`src/rtl/pipe_pkg.sv`:
```
// Shared types and constants for the pipeline stage register.
package pipe_pkg;

  // Occupancy counts 0..2 held entries.
  localparam int unsigned OccW = 2;

  // The state encoding doubles as the occupancy count.
  typedef enum logic [OccW-1:0] {
    StEmpty = 2'd0,
    StOne   = 2'd1,
    StTwo   = 2'd2
  } pipe_state_e;

  // Number of held entries for a given state.
  function automatic logic [OccW-1:0] occ_of(pipe_state_e st);
    return OccW'(st);
  endfunction

endpackage

```
`src/rtl/pipe_entry.sv`:
```
// One storage entry: control field with async reset / enable / clear,
// payload with enable only (payload keeps stale contents when dropped).
module pipe_entry
  import pipe_pkg::*;
#(
  parameter int unsigned CtrlW = 6,
  parameter int unsigned DataW = 212
) (
  input  logic             clk_i,
  input  logic             rst_ni,
  input  logic             en_i,
  input  logic             clr_i,
  input  logic [CtrlW-1:0] ctrl_i,
  input  logic [DataW-1:0] data_i,
  output logic [CtrlW-1:0] ctrl_o,
  output logic [DataW-1:0] data_o
);

  logic [CtrlW-1:0] ctrl_q;
  logic [DataW-1:0] data_q;

  // Control register: clear wins over load.
  always_ff @(posedge clk_i or negedge rst_ni) begin
    if (!rst_ni) begin
      ctrl_q <= '0;
    end else if (clr_i) begin
      ctrl_q <= '0;
    end else if (en_i) begin
      ctrl_q <= ctrl_i;
    end
  end

  // Payload register: no reset, only loaded on enable.
  always_ff @(posedge clk_i) begin
    if (en_i) begin
      data_q <= data_i;
    end
  end

  assign ctrl_o = ctrl_q;
  assign data_o = data_q;

endmodule

```
`src/rtl/pipe_stage_reg.sv`:
```
// Valid/ready pipeline stage register. SKID=1 gives a two-entry skid buffer
// with a registered in_ready; SKID=0 gives a single register whose in_ready
// is combinational from out_ready.
module pipe_stage_reg
  import pipe_pkg::*;
#(
  parameter int unsigned CTRL_W = 6,
  parameter int unsigned DATA_W = 212,
  parameter int unsigned SKID   = 1
) (
  input  logic              clk,
  input  logic              reset,
  input  logic              flush,
  input  logic              halt,
  input  logic              in_valid,
  output logic              in_ready,
  input  logic [CTRL_W-1:0] in_ctrl,
  input  logic [DATA_W-1:0] in_data,
  output logic              out_valid,
  input  logic              out_ready,
  output logic [CTRL_W-1:0] out_ctrl,
  output logic [DATA_W-1:0] out_data,
  output logic [OccW-1:0]   occupancy
);

  pipe_state_e state_q, state_d;
  logic        in_ready_q, in_ready_d;

  logic        accept;
  logic        dequeue;

  logic              main_en, main_clr, main_from_skid;
  logic [CTRL_W-1:0] main_ctrl_d, main_ctrl;
  logic [DATA_W-1:0] main_data_d, main_data;

  logic              skid_en, skid_clr;
  logic [CTRL_W-1:0] skid_ctrl;
  logic [DATA_W-1:0] skid_data;

  assign out_valid = (state_q != StEmpty);

  // Skid mode: in_ready comes from a flop, so out_ready never reaches it.
  if (SKID != 0) begin : g_ready_reg
    assign in_ready = in_ready_q & ~halt;
  end else begin : g_ready_comb
    assign in_ready = (~out_valid | out_ready) & ~halt;
  end

  assign accept  = in_valid & in_ready & ~flush;
  assign dequeue = out_valid & out_ready & ~halt & ~flush;

  // Next-state and entry load/clear decode; flush beats halt.
  always_comb begin
    state_d        = state_q;
    main_en        = 1'b0;
    main_clr       = 1'b0;
    main_from_skid = 1'b0;
    skid_en        = 1'b0;
    skid_clr       = 1'b0;
    if (flush) begin
      state_d  = StEmpty;
      main_clr = 1'b1;
      skid_clr = 1'b1;
    end else if (!halt) begin
      unique case (state_q)
        StEmpty: begin
          if (accept) begin
            state_d = StOne;
            main_en = 1'b1;
          end
        end
        StOne: begin
          if (accept && dequeue) begin
            // Main entry drains and reloads in the same cycle.
            main_en = 1'b1;
          end else if (accept && (SKID != 0)) begin
            state_d = StTwo;
            skid_en = 1'b1;
          end else if (dequeue) begin
            state_d  = StEmpty;
            main_clr = 1'b1;
          end
        end
        StTwo: begin
          if (dequeue) begin
            // Skid entry moves forward into the main slot.
            state_d        = StOne;
            main_en        = 1'b1;
            main_from_skid = 1'b1;
            skid_clr       = 1'b1;
          end
        end
        default: begin
          state_d  = StEmpty;
          main_clr = 1'b1;
          skid_clr = 1'b1;
        end
      endcase
    end
  end

  // Room is available next cycle unless both entries will be full.
  always_comb begin
    in_ready_d = (state_d != StTwo);
  end

  // State and registered ready; ready stays low throughout reset.
  always_ff @(posedge clk or negedge reset) begin
    if (!reset) begin
      state_q    <= StEmpty;
      in_ready_q <= 1'b0;
    end else begin
      state_q    <= state_d;
      in_ready_q <= in_ready_d;
    end
  end

  // Main entry source select: upstream beat or promoted skid entry.
  always_comb begin
    main_ctrl_d = main_from_skid ? skid_ctrl : in_ctrl;
    main_data_d = main_from_skid ? skid_data : in_data;
  end

  pipe_entry #(
    .CtrlW (CTRL_W),
    .DataW (DATA_W)
  ) u_main (
    .clk_i  (clk),
    .rst_ni (reset),
    .en_i   (main_en),
    .clr_i  (main_clr),
    .ctrl_i (main_ctrl_d),
    .data_i (main_data_d),
    .ctrl_o (main_ctrl),
    .data_o (main_data)
  );

  if (SKID != 0) begin : g_skid
    pipe_entry #(
      .CtrlW (CTRL_W),
      .DataW (DATA_W)
    ) u_skid (
      .clk_i  (clk),
      .rst_ni (reset),
      .en_i   (skid_en),
      .clr_i  (skid_clr),
      .ctrl_i (in_ctrl),
      .data_i (in_data),
      .ctrl_o (skid_ctrl),
      .data_o (skid_data)
    );
  end else begin : g_no_skid
    assign skid_ctrl = '0;
    assign skid_data = '0;
  end

  // Bubbles present a zero control field.
  assign out_ctrl  = main_ctrl & {CTRL_W{out_valid}};
  assign out_data  = main_data;
  assign occupancy = occ_of(state_q);

endmodule

```
`config.mk`:
```
export PLATFORM = ihp-sg13g2
export DESIGN_NAME = pipe_stage_reg
export DESIGN_NICKNAME = d
export VERILOG_FILES = /design/src/rtl/pipe_pkg.sv /design/src/rtl/pipe_entry.sv /design/src/rtl/pipe_stage_reg.sv
export SDC_FILE = /design/constraint.sdc
export NUM_CORES = 1
export LEC_CHECK = 0
export BUFFER_PORTS_ARGS = -buffer_cell sg13g2_buf_2
export CAP_MARGIN = 40
export CELL_PAD_IN_SITES_DETAIL_PLACEMENT = 0
export CELL_PAD_IN_SITES_GLOBAL_PLACEMENT = 1
export CORE_ASPECT_RATIO = 0.9
export CORE_MARGIN = 24
export CORE_UTILIZATION = 40
export DETAILED_ROUTE_END_ITERATION = 7
export GPL_ROUTABILITY_DRIVEN = 0
export PLACE_DENSITY_LB_ADDON = 0.05
export SLEW_MARGIN = 20
export SYNTH_ARGS = -nofsm -noshare
export SYNTH_HDL_FRONTEND = slang
export SYNTH_SLANG_ARGS = --single-unit
```
`constraint.sdc`:
```
create_clock -name clk -period 1.4 [get_ports clk]
set_clock_uncertainty 0.2 [all_clocks]
set_input_delay 0.07 -clock clk [delete_from_list [all_inputs] [get_ports clk]]
set_output_delay 0.07 -clock clk [all_outputs]
set_load 0.1 [all_outputs]
```
==> summary.md, run 1 <==
| Metric | Value |
|---|---|
| Status | `complete, but fails checks` |
| Violated checks | `negative setup slack` |
| Worst Setup Slack post-DPL | `-0.195 ns` |
| Net total in the final layout | `3265` |
| Antenna violation net count after detailed routing | `0` |
| Max clock buf depth | `3` |
| Fraction of the mapped netlist area in simple logic gates | `11.2%` |
| Clock tree from TritonCTS | `done` |
| Complex-gate fraction of the synthesized area | `11.5%` |
| Overall die width | `360 um` |
| Type of origin of the critical path | `flop` |
| Remaining Overflow, GRT | `0` |
| Tapcell Cnt | `0` |
| Count of buffering cells on the critical path with inverters included | `6` |
| Clk pin slew, worst setup/hold paths | `0.03 ns` |
| Top Family by Delay on Critical Path | `buffers and inverters` |
| Final-layout setup total negative slack | `-16.53 ns` |
| Synth Area per Inst | `20.6 um2` |
| CTS root buf | `sg13g2_buf_16` |
| Ratio of cells with drive above 1 in the final layout | `30.2%` |
| Cell area after placement | `0.0444 mm2` |
| Worst R2R End | `g_skid.u_skid.data_o[85]$_DFFE_PP_` |
| Wire length on Metal3 | `36500 um` |
| Setup slack of the most critical reg-to-reg path | `-0.09 ns` |
| Data required time at the worst endpoint | `1.37 ns` |
| Multiplexer share of the synthesized area | `10.9%` |
| Post-Route WL | `82500 um` |
| Maximum number of pins on one net before global-route repair | `9` |
| Crit share post-route | `106%` |
| Setup repair after global routing missed its margin | `true` |
| Core area | `0.0861 mm2` |
| Wl on Metal2 | `44800 um` |
| Count of final setup violators | `389` |
| Number of max-slew violations in the final report | `0` |
| Distinct cells, synth | `22` |
| Critical Path Slowest Stage Cell | `sg13g2_dfrbpq_2` |
| Standby leakage power | `2440 nW` |
| Share of the yosys chip area belonging to registers | `61.2%` |
| Max-fanout violation count | `0` |
| Power density over cell area | `711 mW/mm2` |
| Category of the most critical setup path | `flop to flop` |
| Data arrival time of the critical path | `1.46 ns` |
| Main combinational cell family by area after synthesis | `compound AO/OA/AOI/OAI gates` |
| Prevailing post-synth register cell | `sg13g2_dfrbpq_1` |
| Count of standard-cell rows | `73` |
| Upper clock frequency limit | `0.671 GHz` |
| Cell-by-cell trace of the critical path | `nand3b_1, buf_2, buf_8, nor4_2, buf_2, buf_16, buf_16, buf_16, mux2_1` |
| Startpoint of the worst setup timing path | `occupancy[1]$_DFF_PN0_` |
| Peak supply drop | `8.73 mV` |
| I/O Buffers | `445` |
| Post-route setup slack | `-0.0905 ns` |
| Yosys warning count | `1` |
| Class of the most critical hold timing path | `primary input to flop` |
| Inserted Clock Buffers | `64` |
| Flop and latch count out of synthesis | `439` |
| Worst reg-to-reg path cell count | `9` |
| # IOs | `446` |
| Design Area, Final | `0.0568 mm2` |
| Area Overhead vs Synth | `61.7%` |
| Later-pin clock latency in the skew report | `0.29 ns` |
| Crit path largest cell delay | `0.18 ns` |
| Global-route wire length before repair | `120000 um` |
| Total die area | `0.119 mm2` |
| Hold violation total from the final report | `0` |
| Clock Sinks | `439` |
| Worst R2R Start | `occupancy[1]$_DFF_PN0_` |
| Metal4 layer wire length in the routed design | `1100 um` |
| Initial DRC count | `650` |
| Die height | `329 um` |
| Cell count of the worst hold path | `5` |
| Total track usage | `8.75%` |
| HPWL Detailed | `63800 um` |
| First-pass iteration count of the detailed router | `4` |
| Antenna violations before repair | `0` |
| Final period demand of the worst path | `1.49 ns` |
| Antenna Cells | `0` |
| Maximum capacitance violations | `0` |
| Hold Crit Endpoint | `u_main.ctrl_o[1]$_DFFE_PN0P_` |
| Initial Util | `40.8%` |
| Number of global-route vias before repair | `16473` |
| Critical path's most frequent cell | `sg13g2_buf_16` |
| Worst Path Max Fanout | `8` |
| Share of the synthesized netlist area taken by xor and xnor gates | `0%` |
| Tightest Pin Transition | `0.281 ns` |
| # DRC | `0` |
| Capturing element type of the critical path | `flop` |
| Gate count after technology mapping | `1706` |
| Worst slew slack as a fraction of its limit | `88.8%` |
| Vias per cell | `5.05` |
| Total number of vias | `15364` |
| Routed wire per std cell | `27.1 um` |
| Worst hold path startpoint | `out_ready` |
| H-tree depth | `3` |
| Combined area of all synthesized cells | `0.0351 mm2` |
## power breakdown
part	internal (mW)	switching [mW]
Combinational	2.77	6.02
Sequential	20.2	0.986
Clock	6.75	3.64
## sequential cells by signal (all words and copies together) (netlist names)
register,count
u_main.ctrl_o,6
u_main.data_o,212
g_skid.u_skid.data_o,212
occupancy,2
g_skid.u_skid.ctrl_o,6
in_ready_q,1
## worst min-delay path, cell delays in order
cell and delay [ns]:
sg13g2_buf_2 0.07, sg13g2_buf_1 0.07, sg13g2_nand3_1 0.12, sg13g2_nor2_1 0.07, sg13g2_nor4_2 0.07
## per-layer routing
metal | part of all wire (%) | vias to the layer above | track usage [%]
Metal2 | 54 | 6791 | 21.2
Metal5 | 0 | - | 0
Metal4 | 1.3 | 0 | 0.0285
Metal1 | - | 8438 | -
Metal3 | 44 | 135 | 14.4
## how the worst max path moves through the flow
stage                                                      to  slack [ns]  cells past startpoint
after global placement           u_main.data_o[207]$_DFFE_PP_       -0.17                      8
after detailed placement          u_main.data_o[53]$_DFFE_PP_       -0.19                     10
final                      g_skid.u_skid.data_o[85]$_DFFE_PP_       -0.09                      9
after CTS                  g_skid.u_skid.data_o[78]$_DFFE_PP_        -0.1                      8
after global routing      g_skid.u_skid.data_o[117]$_DFFE_PP_       -0.19                      9
after floorplan                  u_main.data_o[100]$_DFFE_PP_       -0.13                     10
## Yosys cell counts, types with 5 or more instances
cell             count  area, um2
sg13g2_buf_4        52        755
sg13g2_nor4_1        6       65.3
sg13g2_dfrbpq_1    439      21500
sg13g2_inv_1        11       59.9
sg13g2_nand2_1     217       1570
sg13g2_a22oi_1       6       65.1
sg13g2_a21oi_1     217       1970
sg13g2_o21ai_1     217       1970
sg13g2_buf_8        24        566
sg13g2_nor2b_1     226       2050
sg13g2_buf_2        46        417
sg13g2_nor2_1       17        123
sg13g2_buf_1         5       36.3
sg13g2_mux2_1      212       3850
## through the flow
stage / power [mW] / utilization (%) / hold slack [ns] / instances
6_report: 40.4 / 66.0 / 0.0653 / 3041
5_1_grt: 41.6 / 66.0 / 0.0435 / 3041
4_1_cts: 40.3 / 64.5 / 0.00233 / 3020
3_5_place_dp: 29.1 / 51.6 / 0.0662 / 2688
3_3_place_gp: 29.0 / 51.6 / 0.0649 / 2687
2_1_floorplan: 27.0 / - / -0.0330 / 2129
## cells by family (layout without fill, tap and decap cells)
| group | after synthesis | after routing |
|---|---|---|
| muxes | 212 | 212 |
| AOI/OAI and AO/OA | 442 | 442 |
| buffers and inverters | 138 | 1050 |
| and+or+nand+nor | 474 | 474 |
| DFF | 439 | 439 |
| other | 1 | 424 |
## cell usage in the layout (no fill, tap or decap), drive strengths merged
cell           n
a21o           2
a21oi        217
a22oi          6
and2           1
buf          814
dfrbpq       439
dlygate4sd3  224
inv           12
mux2         212
nand2        217
nand2b         1
nand3          1
nand3b         2
nor2          17
nor2b        226
nor3           1
nor4           8
o21ai        217
tiehi        424
## final cells by class
| class | instances | area, um2 |
|---|---|---|
| fill | 3946 | 29300 |
| sequential | 439 | 21500 |
| clock buffer | 65 | 2950 |
| tie | 424 | 3080 |
| clock inverter | 1 | 5.44 |
| multi-input combinational | 1128 | 12400 |
| inverter | 11 | 59.9 |
| timing repair buffer | 973 | 16800 |
## what timing repair did
action / CTS / global route
setup buffers: 48 / 27
hold endpoints to repair: 446 / 0
pin swaps: 120 / 25
resized for setup: 365 / 152
gates cloned: 0 / 0
endpoints found under the setup margin: 431 / 443
hold buffers: 224 / 0
Power figures use the tool's default switching activity.
==> inputs of run 2 (changes only) <==
Settings changed: SETUP_SLACK_MARGIN from default to 0.4.
==> run 2 against run 1 <==
Effect of this change:
- the flow still finishes with violations (negative setup slack)
- total power decreased by 0.33%
- critical path depth increased by 4
- cell count about the same
- register-to-register slack got worse by 0.07 ns
- cell area decreased by 2.5%
- utilization decreased by 1.7 points
- sequential power about the same
- sequential share of layout area increased by 0.98 points
- first-iteration DRC count decreased by 19%
- non-clock buffer count increased by 2
- maximum frequency decreased by 4.5%
- hold slack got worse by 0.0034 ns
- highest routed layer is now Metal5
==> summary.md, run 2 (same netlist as run 1, synthesis figures left out) <==
| Metric | Value |
|---|---|
| Class of the most critical hold timing path | `primary input to flop (unchanged)` |
| Worst-case hold slack | `0.0618 ns (was 0.0653 ns)` |
| Worst Setup Slack post-DPL | `-0.215 ns (was -0.195 ns)` |
| Post-Route WL | `82800 um (was 82500 um)` |
| Worst Path Max Fanout | `3 (was 8)` |
| Hold violation total from the final report | `0 (unchanged)` |
| Clock Sinks | `439 (unchanged)` |
| Clock tree from TritonCTS | `done (unchanged)` |
| Violated checks | `negative setup slack (unchanged)` |
| Upper clock frequency limit | `0.641 GHz (was 0.671 GHz)` |
| Antenna violations before repair | `0 (unchanged)` |
| Remaining Overflow, GRT | `0 (unchanged)` |
| H-tree depth | `3 (unchanged)` |
| Wl on Metal2 | `44900 um (was 44800 um)` |
| Inserted Clock Buffers | `64 (unchanged)` |
| Die height | `329 um (unchanged)` |
| Routed wire per std cell | `27.2 um (was 27.1 um)` |
| Most common cell after layout, fill and taps aside | `sg13g2_buf_2 (unchanged)` |
| # IOs | `446 (unchanged)` |
| Max-fanout violation count | `0 (unchanged)` |
| Tightest Pin Transition | `0.375 ns (was 0.281 ns)` |
| Number of inserted filler cells in the final layout | `4073 (was 3946)` |
| Core area | `0.0861 mm2 (unchanged)` |
| Later-pin clock latency in the skew report | `0.29 ns (about the same)` |
| Final-layout setup total negative slack | `-26.07 ns (was -16.53 ns)` |
| Fraction of the core area covered by cells at the end of the flow | `64.3% (was 66.0%)` |
| Vias per cell | `5.07 (was 5.05)` |
| Metal4 layer wire length in the routed design | `1180 um (was 1100 um)` |
| Count of standard-cell rows | `73 (unchanged)` |
| Antenna Cells | `0 (unchanged)` |
| Placed Cells incl. Taps | `2705 (was 2688)` |
| Maximum capacitance violations | `0 (unchanged)` |
| Non-filler cells, final | `3043 (was 3041)` |
| Maximum number of pins on one net before global-route repair | `9 (unchanged)` |
| Standby leakage power | `2480 nW (was 2440 nW)` |
| Clk pin slew, worst setup/hold paths | `0.02 ns (was 0.03 ns)` |
| # DRC | `0 (unchanged)` |
| HPWL Detailed | `64400 um (was 63800 um)` |
| Setup repair after global routing missed its margin | `true (unchanged)` |
| Worst R2R Start | `occupancy[1]$_DFF_PN0_ (unchanged)` |
| Number of global-route vias before repair | `16782 (was 16473)` |
| Status | `complete, but fails checks (unchanged)` |
| Worst slew slack as a fraction of its limit | `85.0% (was 88.8%)` |
| Sequential cell area | `0.0215 mm2 (unchanged)` |
| Ratio of cells with drive above 1 in the final layout | `29.9% (was 30.2%)` |
| CTS root buf | `sg13g2_buf_16 (unchanged)` |
| Net total in the final layout | `3267 (was 3265)` |
| Category of the most critical setup path | `flop to flop (unchanged)` |
| Area Overhead vs Synth | `57.6% (was 61.7%)` |
| Setup slack of the most critical reg-to-reg path | `-0.16 ns (was -0.09 ns)` |
| Initial DRC count | `526 (was 650)` |
| I/O Buffers | `445 (unchanged)` |
| Power density over cell area | `727 mW/mm2 (was 711 mW/mm2)` |
| Total number of vias | `15420 (was 15364)` |
| Worst reg-to-reg path cell count | `13 (was 9)` |
| Tapcell Cnt | `0 (unchanged)` |
| Antenna violation net count after detailed routing | `0 (unchanged)` |
| Post-route setup slack | `-0.161 ns (was -0.0905 ns)` |
| Max clock buf depth | `3 (unchanged)` |
| First-pass iteration count of the detailed router | `4 (unchanged)` |
| Type of origin of the critical path | `flop (unchanged)` |
| Overall die width | `360 um (unchanged)` |
| Commonest non-fill, non-tap cells in the layout | `472 x sg13g2_buf_2, 437 x sg13g2_dfrbpq_1, 424 x sg13g2_tiehi (was 466 x sg13g2_buf_2, 437 x sg13g2_dfrbpq_1, 424 x sg13g2_tiehi)` |
| Startpoint of the worst setup timing path | `occupancy[1]$_DFF_PN0_ (unchanged)` |
| Data arrival time of the critical path | `1.52 ns (was 1.46 ns)` |
| Termination of the worst setup path | `occupancy[0]$_DFF_PN0_ (was g_skid.u_skid.data_o[85]$_DFFE_PP_)` |
| Worst R2R End | `occupancy[0]$_DFF_PN0_ (was g_skid.u_skid.data_o[85]$_DFFE_PP_)` |
| Crit share post-route | `111% (was 106%)` |
| Capturing element type of the critical path | `flop (unchanged)` |
| Count of final setup violators | `413 (was 389)` |
| Data required time at the worst endpoint | `1.36 ns (was 1.37 ns)` |
| Global-route wire length before repair | `121000 um (was 120000 um)` |
| Number of max-slew violations in the final report | `0 (unchanged)` |
| Area of the multi-input gates | `0.0125 mm2 (was 0.0124 mm2)` |
| Total die area | `0.119 mm2 (unchanged)` |
| Final period demand of the worst path | `1.56 ns (was 1.49 ns)` |
| Total track usage | `8.75% (about the same)` |
| Wire length on Metal3 | `36800 um (was 36500 um)` |
| Initial Util | `40.8% (unchanged)` |
| Peak supply drop | `10.7 mV (was 8.73 mV)` |
-- run 2: cell types whose count changed in the layout (fill, tap and decap cells not counted), moves of 15 or more --
cell            delta
sg13g2_buf_16     -50
sg13g2_buf_8      +24
sg13g2_buf_1      +22
sg13g2_a21oi_1    -16
sg13g2_a21oi_2    +16
sg13g2_nand2_1    +15
sg13g2_nand2_2    -15
-- run 2: worst max-delay path, stage by stage (launching register included) --
cell	delay [ns]
sg13g2_dfrbpq_2	0.19
sg13g2_nand3b_1	0.14
sg13g2_buf_1	0.12
sg13g2_a21oi_2	0.09
sg13g2_buf_1	0.09
sg13g2_buf_1	0.08
sg13g2_buf_1	0.07
sg13g2_buf_1	0.07
sg13g2_buf_1	0.06
sg13g2_buf_1	0.06
sg13g2_buf_1	0.07
sg13g2_buf_1	0.07
sg13g2_o21ai_1	0.05
sg13g2_a21oi_1	0.06
-- run 2: area by class of cell --
type	instances	share of cell area, %
clock buffer	65	5.32
clock inverter	1	0.00983
inverter	11	0.108
multi-input combinational	1128	22.5
sequential	439	38.8
tie	424	5.56
timing repair buffer	975	27.6
-- run 2: repair_timing --
| action | 4_1_cts | 5_1_grt |
|---|---|---|
| hold buffers | 223 | 0 |
| endpoints found under the hold margin | 446 | 0 |
| endpoints found under the setup margin | 661 | 661 |
| pin swaps | 6 | 29 |
| cloned | 0 | 0 |
| setup buffers | 21 | 28 |
| resized for setup | 202 | 242 |
-- run 2: where the power goes --
| group | internal [mW] | switching (mW) | total (mW) |
|---|---|---|---|
| clock | 6.75 | 3.65 | 10.4 |
| sequential | 20.2 | 0.978 | 21.2 |
| combinational | 2.65 | 6.01 | 8.66 |
| total | 29.6 | 10.6 | 40.3 |
-- run 2: worst min path at each step --
| stage | start | to | slack [ns] | depth (start not counted) |
|---|---|---|---|---|
| 5_1_grt | in_valid | occupancy[0]$_DFF_PN0_ | 0.04 | 6 |
| 2_1_floorplan | reset | g_skid.u_skid.ctrl_o[0]$_DFFE_PN0P_ | -0.03 | 0 |
| 6_report | in_valid | occupancy[0]$_DFF_PN0_ | 0.06 | 6 |
| 4_1_cts | in_valid | occupancy[0]$_DFF_PN0_ | -0.008 | 6 |
| 3_3_place_gp | in_data[173] | g_skid.u_skid.data_o[173]$_DFFE_PP_ | 0.07 | 2 |
| 3_5_place_dp | in_data[53] | g_skid.u_skid.data_o[53]$_DFFE_PP_ | 0.07 | 2 |
-- run 2: through the flow --
stage | power [mW] | area [um2]
floorplan | 27.0 | 38600
global placement | 29.0 | 44200
detailed placement | 29.1 | 44200
CTS | 40.2 | 53000
global route | 41.5 | 55400
finish | 40.3 | 55400
-- run 2: layer usage --
metal	global-route usage [%]	share of wire, %
Metal2	21.0	54
Metal3	14.6	44
Metal4	0.0784	1.4
Metal5	0	0.0036
